## config.mk

```make
export PLATFORM = asap7
export DESIGN_NAME = fifo_tx_serializer
export DESIGN_NICKNAME = d
export VERILOG_FILES = /design/src/rtl/fifo_tx_serializer.sv
export SDC_FILE = /design/constraint.sdc
export NUM_CORES = 1
export LEC_CHECK = 0
export BUFFER_PORTS_ARGS = -buffer_cell BUFx2_ASAP7_75t_R
export CORE_MARGIN = 0.5
export CORE_UTILIZATION = 55
export CORNER = TC
export DETAILED_ROUTE_END_ITERATION = 8
export PLACE_DENSITY = 0.84
export SKIP_CTS_REPAIR_TIMING = 1
export SLEW_MARGIN = 10
export SYNTH_ARGS = -nofsm -noshare
export SYNTH_HDL_FRONTEND = slang
export SYNTH_SLANG_ARGS = --single-unit
```

## constraint.sdc

```tcl
# times in ps, capacitances in fF
create_clock -name i_clk -period 270 [get_ports i_clk]
set_input_delay 27 -clock i_clk [delete_from_list [all_inputs] [get_ports i_clk]]
set_output_delay 27 -clock i_clk [all_outputs]
set_load 0.5 [all_outputs]
```

## src/rtl/fifo_tx_serializer.sv

```systemverilog
`default_nettype none
// ============================================================================
//  Module   : fifo_tx_serializer
//  Purpose  : Drains the read port of the async FIFO and shifts each word out
//             on a single-bit line, framed as a start bit, data LSB first, an
//             optional even-parity bit and a stop bit. Each line bit is held
//             for CLKS_PER_BIT clocks.
//  Ports    : i_clk        - read-domain clock, rising edge
//             i_rst        - asynchronous active-high reset
//             i_en         - transmit enable, sampled only while idle
//             i_rempty     - FIFO empty flag
//             o_rr         - FIFO read request (combinational, idle only)
//             i_rdata      - FIFO read data, valid the cycle after a pop
//             o_tx         - registered serial line, idles high
//             o_busy       - high whenever a frame is in progress
//             o_frame_done - one-cycle pulse on the last cycle of the stop bit
//  Options  : define FIFO_TX_SERIALIZER_PARITY_EN to insert an even-parity bit
//             between the data bits and the stop bit.
//  Revision : 1.0 - initial release
// ============================================================================
module fifo_tx_serializer #(
  parameter int LOGIC_SIZE   = 8,
  parameter int CLKS_PER_BIT = 4
) (
  input  logic                  i_clk,
  input  logic                  i_rst,
  input  logic                  i_en,
  input  logic                  i_rempty,
  output logic                  o_rr,
  input  logic [LOGIC_SIZE-1:0] i_rdata,
  output logic                  o_tx,
  output logic                  o_busy,
  output logic                  o_frame_done
);

  localparam int BAUD_W = (CLKS_PER_BIT > 1) ? $clog2(CLKS_PER_BIT) : 1;
  localparam int BIT_W  = (LOGIC_SIZE > 1) ? $clog2(LOGIC_SIZE) : 1;
  localparam logic [BAUD_W-1:0] BAUD_LAST = BAUD_W'(CLKS_PER_BIT - 1);
  localparam logic [BIT_W-1:0]  BIT_LAST  = BIT_W'(LOGIC_SIZE - 1);

  typedef enum logic [2:0] {
    IDLE   = 3'd0,
    LOAD   = 3'd1,
    START  = 3'd2,
    DATA   = 3'd3,
    PARITY = 3'd4,
    STOP   = 3'd5
  } state_t;

  state_t                  state;
  state_t                  state_next;
  logic [BAUD_W-1:0]       baud_cnt;
  logic [BIT_W-1:0]        bit_cnt;
  logic [LOGIC_SIZE-1:0]   shift_reg;
  logic                    baud_tc;
  logic                    tx_next;
  logic                    frame_end;

  assign baud_tc   = (baud_cnt == BAUD_LAST);
  assign frame_end = (state == STOP) && baud_tc;
  assign o_busy    = (state != IDLE);

  always_ff @(posedge i_clk or posedge i_rst) begin
    if (i_rst) begin
      state <= IDLE;
    end else begin
      state <= state_next;
    end
  end

  always_comb begin
    state_next = state;
    o_rr       = 1'b0;
    case (state)
      IDLE: begin
        // Reset gates the request so no word is popped while held in reset.
        o_rr = i_en && !i_rempty && !i_rst;
        if (o_rr) state_next = LOAD;
      end
      LOAD:  state_next = START;
      START: if (baud_tc) state_next = DATA;
      DATA: begin
        if (baud_tc && (bit_cnt == BIT_LAST)) begin
`ifdef FIFO_TX_SERIALIZER_PARITY_EN
          state_next = PARITY;
`else
          state_next = STOP;
`endif
        end
      end
`ifdef FIFO_TX_SERIALIZER_PARITY_EN
      PARITY: if (baud_tc) state_next = STOP;
`endif
      STOP:  if (baud_tc) state_next = IDLE;
      default: state_next = IDLE;
    endcase
  end

  // Baud/bit counters and the data shift register. The baud counter runs
  // in every on-line state and wraps at terminal count, which marks the
  // bit boundary.
  always_ff @(posedge i_clk or posedge i_rst) begin
    if (i_rst) begin
      baud_cnt  <= '0;
      bit_cnt   <= '0;
      shift_reg <= '0;
    end else begin
      case (state)
        IDLE: begin
          baud_cnt <= '0;
        end
        LOAD: begin
          baud_cnt  <= '0;
          bit_cnt   <= '0;
          shift_reg <= i_rdata;
        end
        default: begin
          baud_cnt <= baud_tc ? '0 : baud_cnt + 1'b1;
          if ((state == DATA) && baud_tc) begin
            shift_reg <= shift_reg >> 1;
            bit_cnt   <= (bit_cnt == BIT_LAST) ? '0 : bit_cnt + 1'b1;
          end
        end
      endcase
    end
  end

`ifdef FIFO_TX_SERIALIZER_PARITY_EN
  logic parity_bit;

  always_ff @(posedge i_clk or posedge i_rst) begin
    if (i_rst) begin
      parity_bit <= 1'b0;
    end else if (state == LOAD) begin
      parity_bit <= ^i_rdata;
    end
  end
`endif

  always_comb begin
    tx_next = 1'b1;
    case (state)
      START: tx_next = 1'b0;
      DATA:  tx_next = shift_reg[0];
`ifdef FIFO_TX_SERIALIZER_PARITY_EN
      PARITY: tx_next = parity_bit;
`endif
      default: tx_next = 1'b1;
    endcase
  end

  // The line and the done pulse are registered, so both lag the state by
  // one cycle and stay aligned with each other.
  always_ff @(posedge i_clk or posedge i_rst) begin
    if (i_rst) begin
      o_tx         <= 1'b1;
      o_frame_done <= 1'b0;
    end else begin
      o_tx         <= tx_next;
      o_frame_done <= frame_end;
    end
  end

endmodule
`default_nettype wire

```

=== Yosys cells after proc, flatten, opt, wreduce, memory -nomap -nowiden ===
Cells that the tools add are included.

* Register bits after elaboration: 18
* Output and inout port bits: 4
* Logic and storage cells: 46

* Add/sub/neg operators: 2
* Equal/unequal tests: 10
* Muxes and demuxes: 14
* Bitwise operators: 1
* Reduce and logical (&&, ||, !) cells: 13

{| class="wikitable"
|+ Operator list
! kind !! number
|-
| $mux W3 || 6
|-
| $pmux W8 S2 || 1
|-
| $pmux W3 S5 || 1
|-
| $mux W8 || 1
|-
| $ne A2 B2 Y1 const B || 4
|-
| $eq A3 B2 Y1 const B || 2
|-
| $eq A3 B3 Y1 const B || 2
|-
| $pmux W3 S2 || 1
|-
| $logic_and A1 B1 Y1 || 5
|-
| $mux W2 || 2
|-
| $reduce_and A4 Y1 || 1
|-
| $add A3 B1 Y3 const B || 1
|-
| $eq A3 B1 Y1 const B || 1
|-
| $logic_not A3 Y1 || 1
|-
| $reduce_bool A3 Y1 || 1
|-
| $add A2 B1 Y2 const B || 1
|-
| $eq A2 B2 Y1 const B || 1
|-
| $logic_not A1 Y1 || 2
|-
| $pmux W1 S2 || 1
|-
| $reduce_and A2 Y1 || 1
|-
| $reduce_bool A2 Y1 || 1
|-
| $reduce_or A2 Y1 || 1
|-
| $mux W1 || 1
|-
| $not A1 Y1 || 1
|}

=== Logic depth before layout (Yosys ltp) ===
Gate-level depths: netlist (run 1).

* Word-level depth: 5
* Depth in mapped cells: 6

=== Worst setup path before layout (run 1) ===
OpenSTA, ideal clock, no wires.

* Path kind: reg2reg
* Start point: reg state[0]
* End point: reg bit_cnt[2]
* Setup time: 18.5 ps
* Arrival: 226.6 ps
* Setup slack: 24.9 ps
* Stages on the path, launching flop included: 6
* Path through: DFFASRHQNx1 -> BUFx4f -> OR3x1 -> OR5x1 -> XOR2x2 -> AND2x4

* Longest elaborated chain between the ends: 4
* Elaborated cells between the ends (all ways): 8
* Classes of those cells: 2 x eq/ne; 1 x mux; 1 x bitwise; 4 x reduce/logical

{| class="wikitable"
|+ RTL lines
! item !! RTL line !! text
|-
| start, declared || 50 || <nowiki>state_t state;</nowiki>
|-
| start signal, assigned || 67 || <nowiki>state <= state_next;</nowiki>
|-
| $eq A3 B2 Y1 || 119 || <nowiki>if ((state == DATA) && baud_tc) begin</nowiki>
|-
| $logic_and A1 B1 Y1 || 119 ||
|-
| $reduce_bool A2 Y1 (no line) || -- ||
|-
| $reduce_and A2 Y1 (no line) || -- ||
|-
| end signal, assigned || 121 || <nowiki>bit_cnt <= (bit_cnt == BIT_LAST) ? '0 : bit_cnt + 1'b1;</nowiki>
|-
| end, declared || 53 || <nowiki>logic [BIT_W-1:0] bit_cnt;</nowiki>
|}

Parallel ways exist; a longest one is shown, timed or not.
A chain may end at the register's enable or synchronous reset.

=== Worst setup path after layout (run 1) ===
* Start point: reg state[0]
* End point: out o_rr

* Longest elaborated chain between the ends: 2

{| class="wikitable"
|+ RTL lines
! item !! RTL line !! text
|-
| $logic_not A3 Y1 || 74 || <nowiki>case (state)</nowiki>
|-
| $mux W1 || 74 ||
|-
| end, declared || 29 || <nowiki>output logic o_rr,</nowiki>
|}

Every way passes these cells.

==> out/summary.md, run 1 <==
The setup path with the least slack is of type reg2out. After routing the design area is 17.5 um2. Setup violations remaining at the end of the flow were counted as 0.

The clock period minus final worst setup slack was 263 ps; the number of nets at the end of the flow was 149. Across the VDD grid, the largest voltage drop is 0.00520 V. Net switching is 32.7% of the power. The proportion of netlist area held by the largest area contributor came out at 51.3%. The tools report the type of destination of the critical path as a primary output.

The post-DP HPWL is 167 um, and the synthesis-to-layout area growth is 31.2%. The die is 5.92 um wide. Count of port buffers added during placement: 15. For this design the total switching power over the nets is 63.1 uW. After synthesis, the largest family of logic cells by area is simple AND/OR/NAND/NOR gates. The floorplan step defined a core boundary enclosing 23.6 um2. Post-synthesis simple-gate area fraction: 20.3%.

TritonCTS built the clock tree. The number of hold violations in the final report came out at 0. Global routing used 8.52% of the available tracks. Critical path data arrival time: 236 ps. The maximum number of pins on one net before global-route repair came out at 19.

Summing the sequential cell areas from Yosys gives 51.3% of the chip area. The synthesized netlist devotes 17.7% of its cell area to compound gates. Summing every instance area after synthesis gives 13.3 um2. The average footprint of a synthesized cell was 0.150 um2.

In this run the tightest slew margin relative to its limit is 75.3%. The die is 5.92 um tall. The first routing iteration left 20 violations. The analysis attributes to cell leakage a power of 0.0112 uW. After layout, the worst path uses 97.3% of the clock period. The deepest level of the CTS H-tree was 1; the flip-flop count of the largest register, all copies and words added was 8.

Of all flip-flops after synthesis, the portion carrying an async set or reset was 100%. The fraction of power consumed by the clock network is 25.0%. The power per unit of standard cell area came out at 11000 mW/mm2. Between clock sinks in the finished design, the worst skew comes to 3.72 ps. Clock-pin slew was measured on the worst setup and hold paths at 31 ps. The tools report the via count of the first global-routing pass as 861. For this run, the leading register cell type out of synthesis is DFFASRHQNx1_ASAP7_75t_R.

Once detail routing completed, the nets flagged for antenna violations numbered 0. The number of top-level pins is 16, and the mean routed wirelength per cell is 1.34 um. OpenSTA, run right after detailed placement, puts the worst setup slack at 31.8 ps.

The maximum fanout encountered on the critical timing path was 8. Counting the buffers created by CTS gives 3. The number of max-slew violations in the final report came out at 0. The run gives 0 as the number of remaining DRC errors. For the number of detailed-routing iterations run before antenna repair, the log shows 3. The logs give 16.3 um2 for the instance area at placement and 35.0 um2 for the full die area.

Count of synthesis-stage warnings from yosys: 1. The M3 layer wire length in the routed design is 123 um. In the final routing, the length of wire on M2 measures 77 um.

Based on the critical path, the design can be clocked at up to 3800 MHz. The flow ran to the end, and the final reports show no timing, DRC or antenna violations. Detailed routing placed a total of 19 um of wire on M4. The number of storage elements in the synthesis netlist came out at 18.

The synthesized netlist contains 24 unique library cells. Ranked by total cell area, the synthesized netlist is headed by DFFASRHQNx1_ASAP7_75t_R (51%), AO221x1_ASAP7_75t_R (5.5%), NOR2x1_ASAP7_75t_R (5.3%), INVx1_ASAP7_75t_R (4.9%), NAND2x1_ASAP7_75t_R (3.3%). For this run the aggregate overflow at the end of global routing stands at 0. After Yosys synthesis, full adders, half adders and majority gates account for 0% of the synthesized area. In the routed layout, each cell is associated on average with a via count of 5.74. In the post-synthesis netlist, the cell with the most instances is DFFASRHQNx1_ASAP7_75t_R. The maximum buffer depth of the clock tree was 2; the antenna cell count was 0. The internal portion of the total power is 130 uW.

In the synthesized netlist, the cells that appear most often are DFFASRHQNx1_ASAP7_75t_R (18), INVx1_ASAP7_75t_R (15), NOR2x1_ASAP7_75t_R (8), AO221x1_ASAP7_75t_R (5), NAND2x1_ASAP7_75t_R (5). The worst setup path is launched from a register. For this block, the routed nets add up to 230 um of wire.

The run gives 243 ps as the required arrival time at the worst endpoint. Summed over all instances, the cell type with the most area after synthesis is DFFASRHQNx1_ASAP7_75t_R. The number of sinks driven by the clock tree is 18.

Across the run, the number of max-cap violations was 0. For this run, the share of the core covered by cells in the final layout is 74.0%. The worst hold-check path type is in2reg.

Registers are responsible for 41.4% of the overall power. The first global-routing pass estimated 367 um of wire. Post-synthesis share of cell area spent on xor and xnor gates: 2.41%. For the proportion of power drawn by combinational gates, the log shows 33.6%.

Cells with a size suffix above 1 make up 33.1% of the layout. The later pin in the worst-skew pair is clocked with a latency of 45 ps. The completed layout was analyzed and its total power is 193 uW. For the pin with the worst max-slew slack, the measured transition is 79.2 ps. Once the floorplan was initialized, standard cells occupied 56.4% of the core. The tools report the master cell of the clock root buffer as BUFx2_ASAP7_75t_R.

Once routing completed, OpenROAD measured the worst setup slack at 7.16 ps. The vias after detailed routing is 988, and the number of standard-cell rows in the floorplan is 18. The tools report the synthesized instance count as 89.

The final RePlAce weighted congestion is 0.473.
-- final cells by class --
type,instances,area (um2)
Clock buffer,4,0.394
Inverter,15,0.656
Sequential cell,18,6.82
Tap cell,36,1.05
Timing Repair Buffer,31,2.38
Tie cell,18,0.787
Fill cell,116,6.15
Multi-Input combinational cell,50,5.38
-- metal layers --
layer	share of wire (%)	global-route usage (%)	up-vias
M1	-	-	378
M2	33	19.0	528
M3	53	17.2	68
M4	8.3	2.08	14
M5	3.9	3.91	0
M6	0	0	0
M7	0	0	-
-- power groups by stage --
stage          Combinational, uW  Sequential, uW  Clock (uW)
3_3_place_gp                57.1            82.5           0
4_1_cts                     58.2            81.0        48.2
3_5_place_dp                57.8            82.9           0
5_1_grt                     67.7            80.5        51.1
2_1_floorplan               45.6            82.2           0
6_report                    64.7            79.8        48.2
-- kinds of logic (layout without fill, tap and decap cells) --
family	Yosys count	count (layout)
other	1	18
AND/OR/NAND/NOR	29	29
flip-flops	18	18
XOR/XNOR	2	2
AO/OA/AOI/OAI	19	19
buffers and inverters	20	50
-- per-stage QoR --
step                      hold WS [ps]  TNS [ps]  instances
after floorplan                   35.8         0        106
after global placement            53.6         0        158
after detailed placement          54.0         0        158
after CTS                       -0.951     -10.5        162
after global routing             0.356    -0.932        172
final                             2.36         0        172
-- placed cells by master (no fill, tap or decap) --
cell type	synthesis	final
OR4x1_ASAP7_75t_R	3	3
BUFx2_ASAP7_75t_R	4	26
INVx1_ASAP7_75t_R	15	15
OAI22x1_ASAP7_75t_R	1	1
AND4x1_ASAP7_75t_R	2	2
AOI21x1_ASAP7_75t_R	2	2
DFFASRHQNx1_ASAP7_75t_R	18	18
XOR2x2_ASAP7_75t_R	2	2
BUFx3_ASAP7_75t_R	0	8
OA211x2_ASAP7_75t_R	2	2
OA21x2_ASAP7_75t_R	2	2
OR3x1_ASAP7_75t_R	4	4
AO21x1_ASAP7_75t_R	2	2
BUFx8_ASAP7_75t_R	0	1
NAND2x1_ASAP7_75t_R	5	5
OAI21x1_ASAP7_75t_R	2	2
TIEHIx1_ASAP7_75t_R	1	18
AO221x1_ASAP7_75t_R	5	5
AND2x2_ASAP7_75t_R	2	2
AND3x1_ASAP7_75t_R	3	3
AND2x4_ASAP7_75t_R	1	1
NOR2x1_ASAP7_75t_R	8	8
OA33x2_ASAP7_75t_R	1	1
OR5x1_ASAP7_75t_R	1	1
AO22x1_ASAP7_75t_R	2	2
-- worst paths after layout --
check / startpoint / endpoint / slack [ps] / depth (start not counted)
worst max register to register: state[1]$_DFFE_PP0P_ / shift_reg[7]$_DFFE_PP0P_ / 13 / 6
worst min-delay path: i_rempty / state[0]$_DFFE_PP0P_ / 2 / 3
max in group asynchronous: i_rst / o_tx$_DFF_PP1_ / 222 / 3
worst min register to register: bit_cnt[2]$_DFFE_PP0P_ / state[2]$_DFFE_PP0P_ / 59 / 1
worst max-delay path: state[0]$_DFFE_PP0P_ / o_rr / 7 / 6
min in group asynchronous: i_rst / shift_reg[0]$_DFFE_PP0P_ / 7 / 3
-- critical path, stage by stage (launching register included) --
cell	delay [ps]
DFFASRHQNx1_ASAP7_75t_R	65
BUFx3_ASAP7_75t_R	30
AND3x1_ASAP7_75t_R	28
INVx1_ASAP7_75t_R	11
OR3x1_ASAP7_75t_R	30
INVx1_ASAP7_75t_R	9
BUFx2_ASAP7_75t_R	17
Power figures use the tool's default switching activity.
==> inputs of run 2 (changes only) <==
--- a/config.mk
+++ b/config.mk
@@ -10,7 +10,7 @@
 export CORE_UTILIZATION = 55
 export CORNER = TC
 export DETAILED_ROUTE_END_ITERATION = 8
-export PLACE_DENSITY = 0.84
+export PLACE_DENSITY = 0.89
 export SKIP_CTS_REPAIR_TIMING = 1
 export SLEW_MARGIN = 10
 export SYNTH_ARGS = -nofsm -noshare
==> out/summary.md, run 2 (synthesis gave the netlist of run 1 again) <==
The tools report the maximum number of pins on one net before global-route repair as 19 (unchanged). The number of buffers added by the clock tree synthesis step was 3 (unchanged). The tools report the core area as 23.6 um2 (unchanged). The flip-flop count of the largest register, all copies and words added is 8 (unchanged), and the count of endpoints failing setup in the final report is 0 (unchanged). In the layout the commonest cells are BUFx2_ASAP7_75t_R (26), DFFASRHQNx1_ASAP7_75t_R (18), TIEHIx1_ASAP7_75t_R (18).

The run gives 111 (-4.3%) as the total of fill cells in the finished design. The flow ran to the end, and the final reports show no timing, DRC or antenna violations. The critical path goes through BUFx3, AND3x1, INVx1, OR3x1, INVx1, BUFx2. Biggest cell delay along the critical path: 69 ps (+4 ps). The count of routing violations after the opening detailed-route iteration was 33 (+65%).

The logs give 56.4% (unchanged) for the initial core utilization and 3 (unchanged) for the number of detailed-routing iterations run before antenna repair. Count of port buffers added during placement: 15 (unchanged). The maximum fanout encountered on the critical timing path came out at 5 (-3). STA classifies the critical path startpoint as a register.

For the maximum clock frequency, the log shows 3870 MHz (+1.7%). The worst setup path is captured at a primary output. The tools report the final RePlAce weighted congestion as 0.502 (+6.1%). The final setup skew is 3.46 ps (-0.264 ps), and the number of top-level pins is 16 (unchanged). The synthesis-to-layout area growth works out to 31.2% (unchanged).

The tools report the number of nets still failing antenna checks after routing as 0 (unchanged). Beginning of the worst register-to-register path: state[2]$_DFFE_PP0P_. The die outline height is 5.92 um (unchanged), and the mean routed wirelength per cell is 1.35 um (+1.3%). TritonCTS built the clock tree. The logs give 0 (unchanged) for the antenna cell count and 74.7% (-0.60 points) for the worst slew slack as a fraction of its limit. Worst reg-to-reg setup slack: 25 ps (+12 ps).

Max capacitance violation total: 0 (unchanged). The number of nets at the end of the flow is 149 (unchanged). Source of the worst hold timing path: i_rempty. The cell depth of the worst min-delay path is 3 (unchanged).

The tree is rooted in a BUFx2_ASAP7_75t_R. Counting stages on the worst path, the most repeated cell is INVx1_ASAP7_75t_R. The storage element area was 6.82 um2 (unchanged); the number of hold violations in the final report was 0 (unchanged). For the setup total negative slack, the log shows 0 ps (unchanged). The full die area came out at 35.0 um2 (unchanged). The share of final-layout standard cells stronger than drive strength 1 was 33.1% (unchanged). The transition time of the tightest slew-check pin is 81.1 ps (+1.91 ps), and the cell leakage power is 0.0112 uW (unchanged). The number of sinks driven by the clock tree came out at 18 (unchanged).

The maximum ir drop on the vdd rail came out at 0.00447 V (-14%). The worst-case reg-to-reg path depth was 4 (-2). For the total global-route track usage, the log shows 8.51% (about the same).

Clock period minus final worst setup slack: 258 ps (-4.37 ps). The logs give 371 um (+1.1%) for the wire length of the first global-routing pass and 1 (unchanged) for the deepest level of the CTS H-tree. The number of standard-cell rows in the floorplan came out at 18 (unchanged). The total instance count after detailed placement was 158 (unchanged). The chip width works out to 5.92 um (unchanged). The power per unit of standard cell area works out to 11000 mW/mm2 (about the same). The worst setup path is of the reg2out kind.

The slowest cell on the critical path is DFFASRHQNx1_ASAP7_75t_R. The clock input transition at the sequential cells of the worst setup and hold paths was 30 ps (about the same); the clock insertion delay at the later pin of the skew report was 45 ps (about the same). The detailed-route vias per instance is 5.76 (+0.20%), and the required arrival time at the worst endpoint is 243 ps (about the same). The number of remaining DRC errors is 0 (unchanged), and the post-DP HPWL is 170 um (+2.0%). The worst hold path terminates at state[0]$_DFFE_PP0P_. The tools report the critical path data arrival time as 231 ps (-4 ps).

Setup repair after global routing left no endpoint under its margin. The endpoint identified for the worst register-to-register timing path is bit_cnt[1]$_DFFE_PP0P_. For the multi-input gate area in the final layout, the log shows 5.38 um2 (unchanged). The vias after detailed routing was 990 (+0.20%); the end-of-flow core utilization was 74.0% (unchanged).

Number of max-slew violations in the final report: 0 (unchanged). The maximum buffer depth of the clock tree was 2 (unchanged). The final clock period utilization by the worst path was 95.7% (-1.6 points); the total detailed-routing wirelength was 233 um (+1.3%). Worst hold slack: 1.60 ps (-0.758 ps). The residual overflow from global routing came out at 0 (unchanged). The worst hold-check path type is in2reg.

The via count of the first global-routing pass came out at 937 (+8.8%). The most common cell after layout, fill and taps aside was BUFx2_ASAP7_75t_R. The count of placed standard cells in the final layout, fillers left out is 172 (unchanged).
run 2: metrics by stage:
stage | power (uW) | cell area, um2 | worst slack [ps]
2_1_floorplan | 128 | 14.1 | 24.9
3_3_place_gp | 139 | 16.3 | 36.2
3_5_place_dp | 141 | 16.3 | 28.8
4_1_cts | 187 | 16.7 | -7.76
5_1_grt | 199 | 17.5 | 2.61
6_report | 193 | 17.5 | 11.5
run 2: critical path: cells and delay by family, from the launching register on:
kind	cells	cell delay, ps
flops	1	69
buf+inv	4	63
simple gates	2	54
run 2: final cells by class:
type                       count  share of cell area, %
sequential                    18                   39.1
timing repair buffer          31                   13.6
multi-input combinational     50                   30.8
inverter                      15                   3.76
tap                           36                   6.01
clock buffer                   4                   2.25
tie                           18                   4.51
run 2: worst max-delay path by stage:
stage / to / slack (ps) / startpoint / cells past startpoint
floorplan: bit_cnt[2]$_DFFE_PP0P_ / 25 / state[0]$_DFFE_PP0P_ / 5
global placement: bit_cnt[1]$_DFFE_PP0P_ / 36 / state[2]$_DFFE_PP0P_ / 4
detailed placement: bit_cnt[1]$_DFFE_PP0P_ / 29 / state[2]$_DFFE_PP0P_ / 4
CTS: o_rr / -8 / state[1]$_DFFE_PP0P_ / 6
global route: o_rr / 3 / state[1]$_DFFE_PP0P_ / 6
finish: o_rr / 12 / state[1]$_DFFE_PP0P_ / 6
run 2: power by group:
| part | leakage (uW) | internal (uW) | switching, uW |
|---|---|---|---|
| Sequential | 0.00282 | 71.9 | 8.02 |
| Clock | 0.000443 | 23.8 | 24.4 |
| Combinational | 0.00790 | 33.8 | 30.7 |
run 2: layer usage:
layer / routed length, um / part of all wire [%] / track usage (%) / up-vias
M7: 0 / 0 / 0 / -
M6: 0 / 0 / 0 / 0
M5: 10 / 4.3 / 4.04 / 0
M4: 17 / 7.3 / 1.96 / 15
M3: 124 / 53 / 17.9 / 64
M2: 80 / 34 / 18.1 / 533
M1: - / - / - / 378
==> inputs of run 3 (changes only) <==
--- a/config.mk
+++ b/config.mk
@@ -7,10 +7,11 @@
 export LEC_CHECK = 0
 export BUFFER_PORTS_ARGS = -buffer_cell BUFx2_ASAP7_75t_R
 export CORE_MARGIN = 0.5
-export CORE_UTILIZATION = 55
+export CORE_UTILIZATION = 58
 export CORNER = TC
+export CTS_BUF_LIST = BUFx8_ASAP7_75t_R
 export DETAILED_ROUTE_END_ITERATION = 8
-export PLACE_DENSITY = 0.89
+export PLACE_DENSITY = 0.92
 export SKIP_CTS_REPAIR_TIMING = 1
 export SLEW_MARGIN = 10
 export SYNTH_ARGS = -nofsm -noshare
==> out/summary.md, run 3 (synthesis gave the netlist of run 1 again) <==
The final clock period utilization by the worst path is 96.0% (+0.32 points), and the number of buffers added by the clock tree synthesis step is 3 (unchanged). The run finished with clean final reports. The total design power is 204 uW (+5.6%), and the vias after detailed routing is 955 (-3.5%). The power per unit of standard cell area works out to 12000 mW/mm2 (+8.8%). The run gives 9.00% (+0.49 points) as the total global-route track usage. The sum of buffers and inverters on the critical path was 4 (unchanged). TritonCTS built the clock tree.

The tools report the post-DP HPWL as 173 um (+1.4%). The flip-flop count of the largest register, all copies and words added works out to 8 (unchanged). The tools report the master cell of the clock root buffer as BUFx8_ASAP7_75t_R. The logs give 61.7% (+5.4 points) for the initial core utilization and 0.0110 uW (-1.5%) for the cell leakage power.

The total instance count after detailed placement was 157 (-0.63%); the number of max-slew violations in the final report was 0 (unchanged). Worst slew slack as a fraction of its limit: 74.8% (+0.18 points). The run gives 243 ps (about the same) as the required arrival time at the worst endpoint.

The worst min-delay path endpoint was shift_reg[2]$_DFFE_PP0P_. The worst register-to-register path ends at bit_cnt[1]$_DFFE_PP0P_. Maximum ir drop on the vdd rail: 0.00582 V (+30%). The maximum number of pins on one net before global-route repair came out at 19 (unchanged). For the final setup skew, the log shows 1.48 ps (-1.97 ps). The worst hold path begins at i_rdata[2].

Max capacitance violation total: 0 (unchanged). The storage element area came out at 6.82 um2 (unchanged). The die outline height is 5.79 um (-2.2%).

The share of final-layout standard cells stronger than drive strength 1 was 28.3% (-4.7 points). In the layout the commonest cells are DFFASRHQNx1_ASAP7_75t_R (18), TIEHIx1_ASAP7_75t_R (18), INVx1_ASAP7_75t_R (15), BUFx2_ASAP7_75t_R (15). STA classifies the critical path startpoint as a register.

For the full die area, the log shows 33.5 um2 (-4.3%). The mean routed wirelength per cell was 1.43 um (+5.5%); the residual overflow from global routing was 0 (unchanged). The run gives 0 (unchanged) as the number of remaining DRC errors.

The number of top-level pins was 16 (unchanged); the maximum fanout encountered on the critical timing path was 7 (+2). The cell depth of the worst min-delay path works out to 2 (-1). The clock period minus final worst setup slack was 259 ps (+0.864 ps).

Compared with the post-synthesis result, the final layout area differs by 27.4%. The slowest stage of the critical path belongs to the cell DFFASRHQNx1_ASAP7_75t_R. The number of nets at the end of the flow came out at 141 (-5.4%). The wire length of the first global-routing pass was 381 um (+2.7%). In this design, the largest share of critical-path delay is due to flip-flops. The critical path goes through BUFx3, AND3x1, INVx1, OR3x1, INVx1, BUFx2.

Setup repair after global routing left no endpoint under its margin. For the multi-input gate area in the final layout, the log shows 5.38 um2 (unchanged). The tools report the wire length on M2 as 76 um (-5.0%). The maximum clock frequency is 3860 MHz (-0.33%). The M3 layer wire length in the routed design is 119 um (-4.0%), and the worst-case reg-to-reg path depth is 5 (+1). The clock input transition at the sequential cells of the worst setup and hold paths came out at 14 ps (-17 ps). In this run the worst hold path is classified as in2reg. The number of detailed-routing iterations run before antenna repair is 4 (+1), and the chip width is 5.79 um (-2.2%). The total of fill cells in the finished design was 99 (-11%); the critical path data arrival time was 232 ps (about the same). The run gives 22 (-33%) as the count of routing violations after the opening detailed-route iteration.

For the deepest level of the CTS H-tree, the log shows 1 (unchanged). The number of hold violations in the final report came out at 0 (unchanged). The run gives 161 (-6.4%) as the count of placed standard cells in the final layout, fillers left out. The maximum buffer depth of the clock tree was 2 (unchanged); the M4 layer wire length in the routed design was 26 um (+53%).

The detailed-route vias per instance works out to 5.93 (+3.1%). Among the stages of the critical path, the cell type that occurs most often is INVx1_ASAP7_75t_R. For the core area, the log shows 21.6 um2 (-8.7%). The tools report the antenna cell count as 0 (unchanged).

The transition time of the tightest slew-check pin is 80.5 ps (-0.580 ps), and the worst reg-to-reg setup slack is 33 ps (+8 ps). The setup path with the least slack is of type reg2out. The via count of the first global-routing pass came out at 888 (-5.2%). The run gives 0 (unchanged) as the count of endpoints failing setup in the final report. The count of port buffers added during placement was 15 (unchanged). The setup total negative slack came out at 0 ps (unchanged). The tools report the clock insertion delay at the later pin of the skew report as 44 ps (about the same). For the total detailed-routing wirelength, the log shows 230 um (-1.3%). The tools report the number of standard-cell rows in the floorplan as 17 (-1). In this run the critical register-to-register path is launched from state[1]$_DFFE_PP0P_. The number of sinks driven by the clock tree came out at 18 (unchanged). The type of destination of the critical path was a primary output. The biggest cell delay along the critical path was 67 ps (-2 ps); the final RePlAce weighted congestion was 0.532 (+5.9%). The run gives 0 (unchanged) as the number of nets still failing antenna checks after routing.
-- run 3: changes by cell type in the layout (fill, tap and decap cells not counted) --
cell and change:
BUFx2_ASAP7_75t_R -11, BUFx8_ASAP7_75t_R +2
-- run 3: worst max-delay path by stage --
stage | slack, ps | from | end | depth (start not counted)
after floorplan | 25 | state[0]$_DFFE_PP0P_ | bit_cnt[2]$_DFFE_PP0P_ | 5
after global placement | 35 | state[1]$_DFFE_PP0P_ | bit_cnt[1]$_DFFE_PP0P_ | 4
after detailed placement | 26 | state[1]$_DFFE_PP0P_ | bit_cnt[1]$_DFFE_PP0P_ | 4
after CTS | -8 | state[1]$_DFFE_PP0P_ | o_rr | 6
after global routing | 3 | state[2]$_DFFE_PP0P_ | o_rr | 6
final | 11 | state[2]$_DFFE_PP0P_ | o_rr | 6
-- run 3: per-stage QoR --
| stage | worst slack, ps | hold WS (ps) | instance area [um2] | util (%) |
|---|---|---|---|---|
| finish | 10.7 | 5.16 | 17.0 | 78.6 |
| global route | 3.00 | 4.67 | 17.0 | 78.6 |
| CTS | -7.54 | 5.39 | 16.9 | 78.2 |
| detailed placement | 25.7 | 52.8 | 16.3 | 75.8 |
| global placement | 34.9 | 52.3 | 16.3 | 75.8 |
| floorplan | 24.9 | 35.8 | 14.1 | - |
-- run 3: per-layer routing --
layer	share of wire [%]	global-route usage (%)	vias up
M1	-	-	361
M2	33	21.1	510
M3	52	17.3	69
M4	11	2.88	15
M5	3.5	3.23	0
M6	0	0	0
M7	0	0	-
-- run 3: where the power goes --
group | switching [uW] | internal [uW] | total (uW)
clock network | 23.6 | 37.8 | 61.4
logic | 30.8 | 31.3 | 62.1
registers | 7.44 | 72.6 | 80.1
-- run 3: worst reg2reg max path, stage by stage, from the launching register on --
cell and delay, ps:
DFFASRHQNx1_ASAP7_75t_R 62, BUFx3_ASAP7_75t_R 31, NAND2x1_ASAP7_75t_R 24, NOR2x1_ASAP7_75t_R 42, INVx1_ASAP7_75t_R 32, AND3x1_ASAP7_75t_R 30
-- run 3: cell type report --
cell class	count	share of cell area [%]
multi-input combinational	50	31.7
clock buffer	3	3.10
tie	18	4.64
inverter	15	3.87
tap	34	5.85
timing repair buffer	23	10.6
sequential	18	40.2
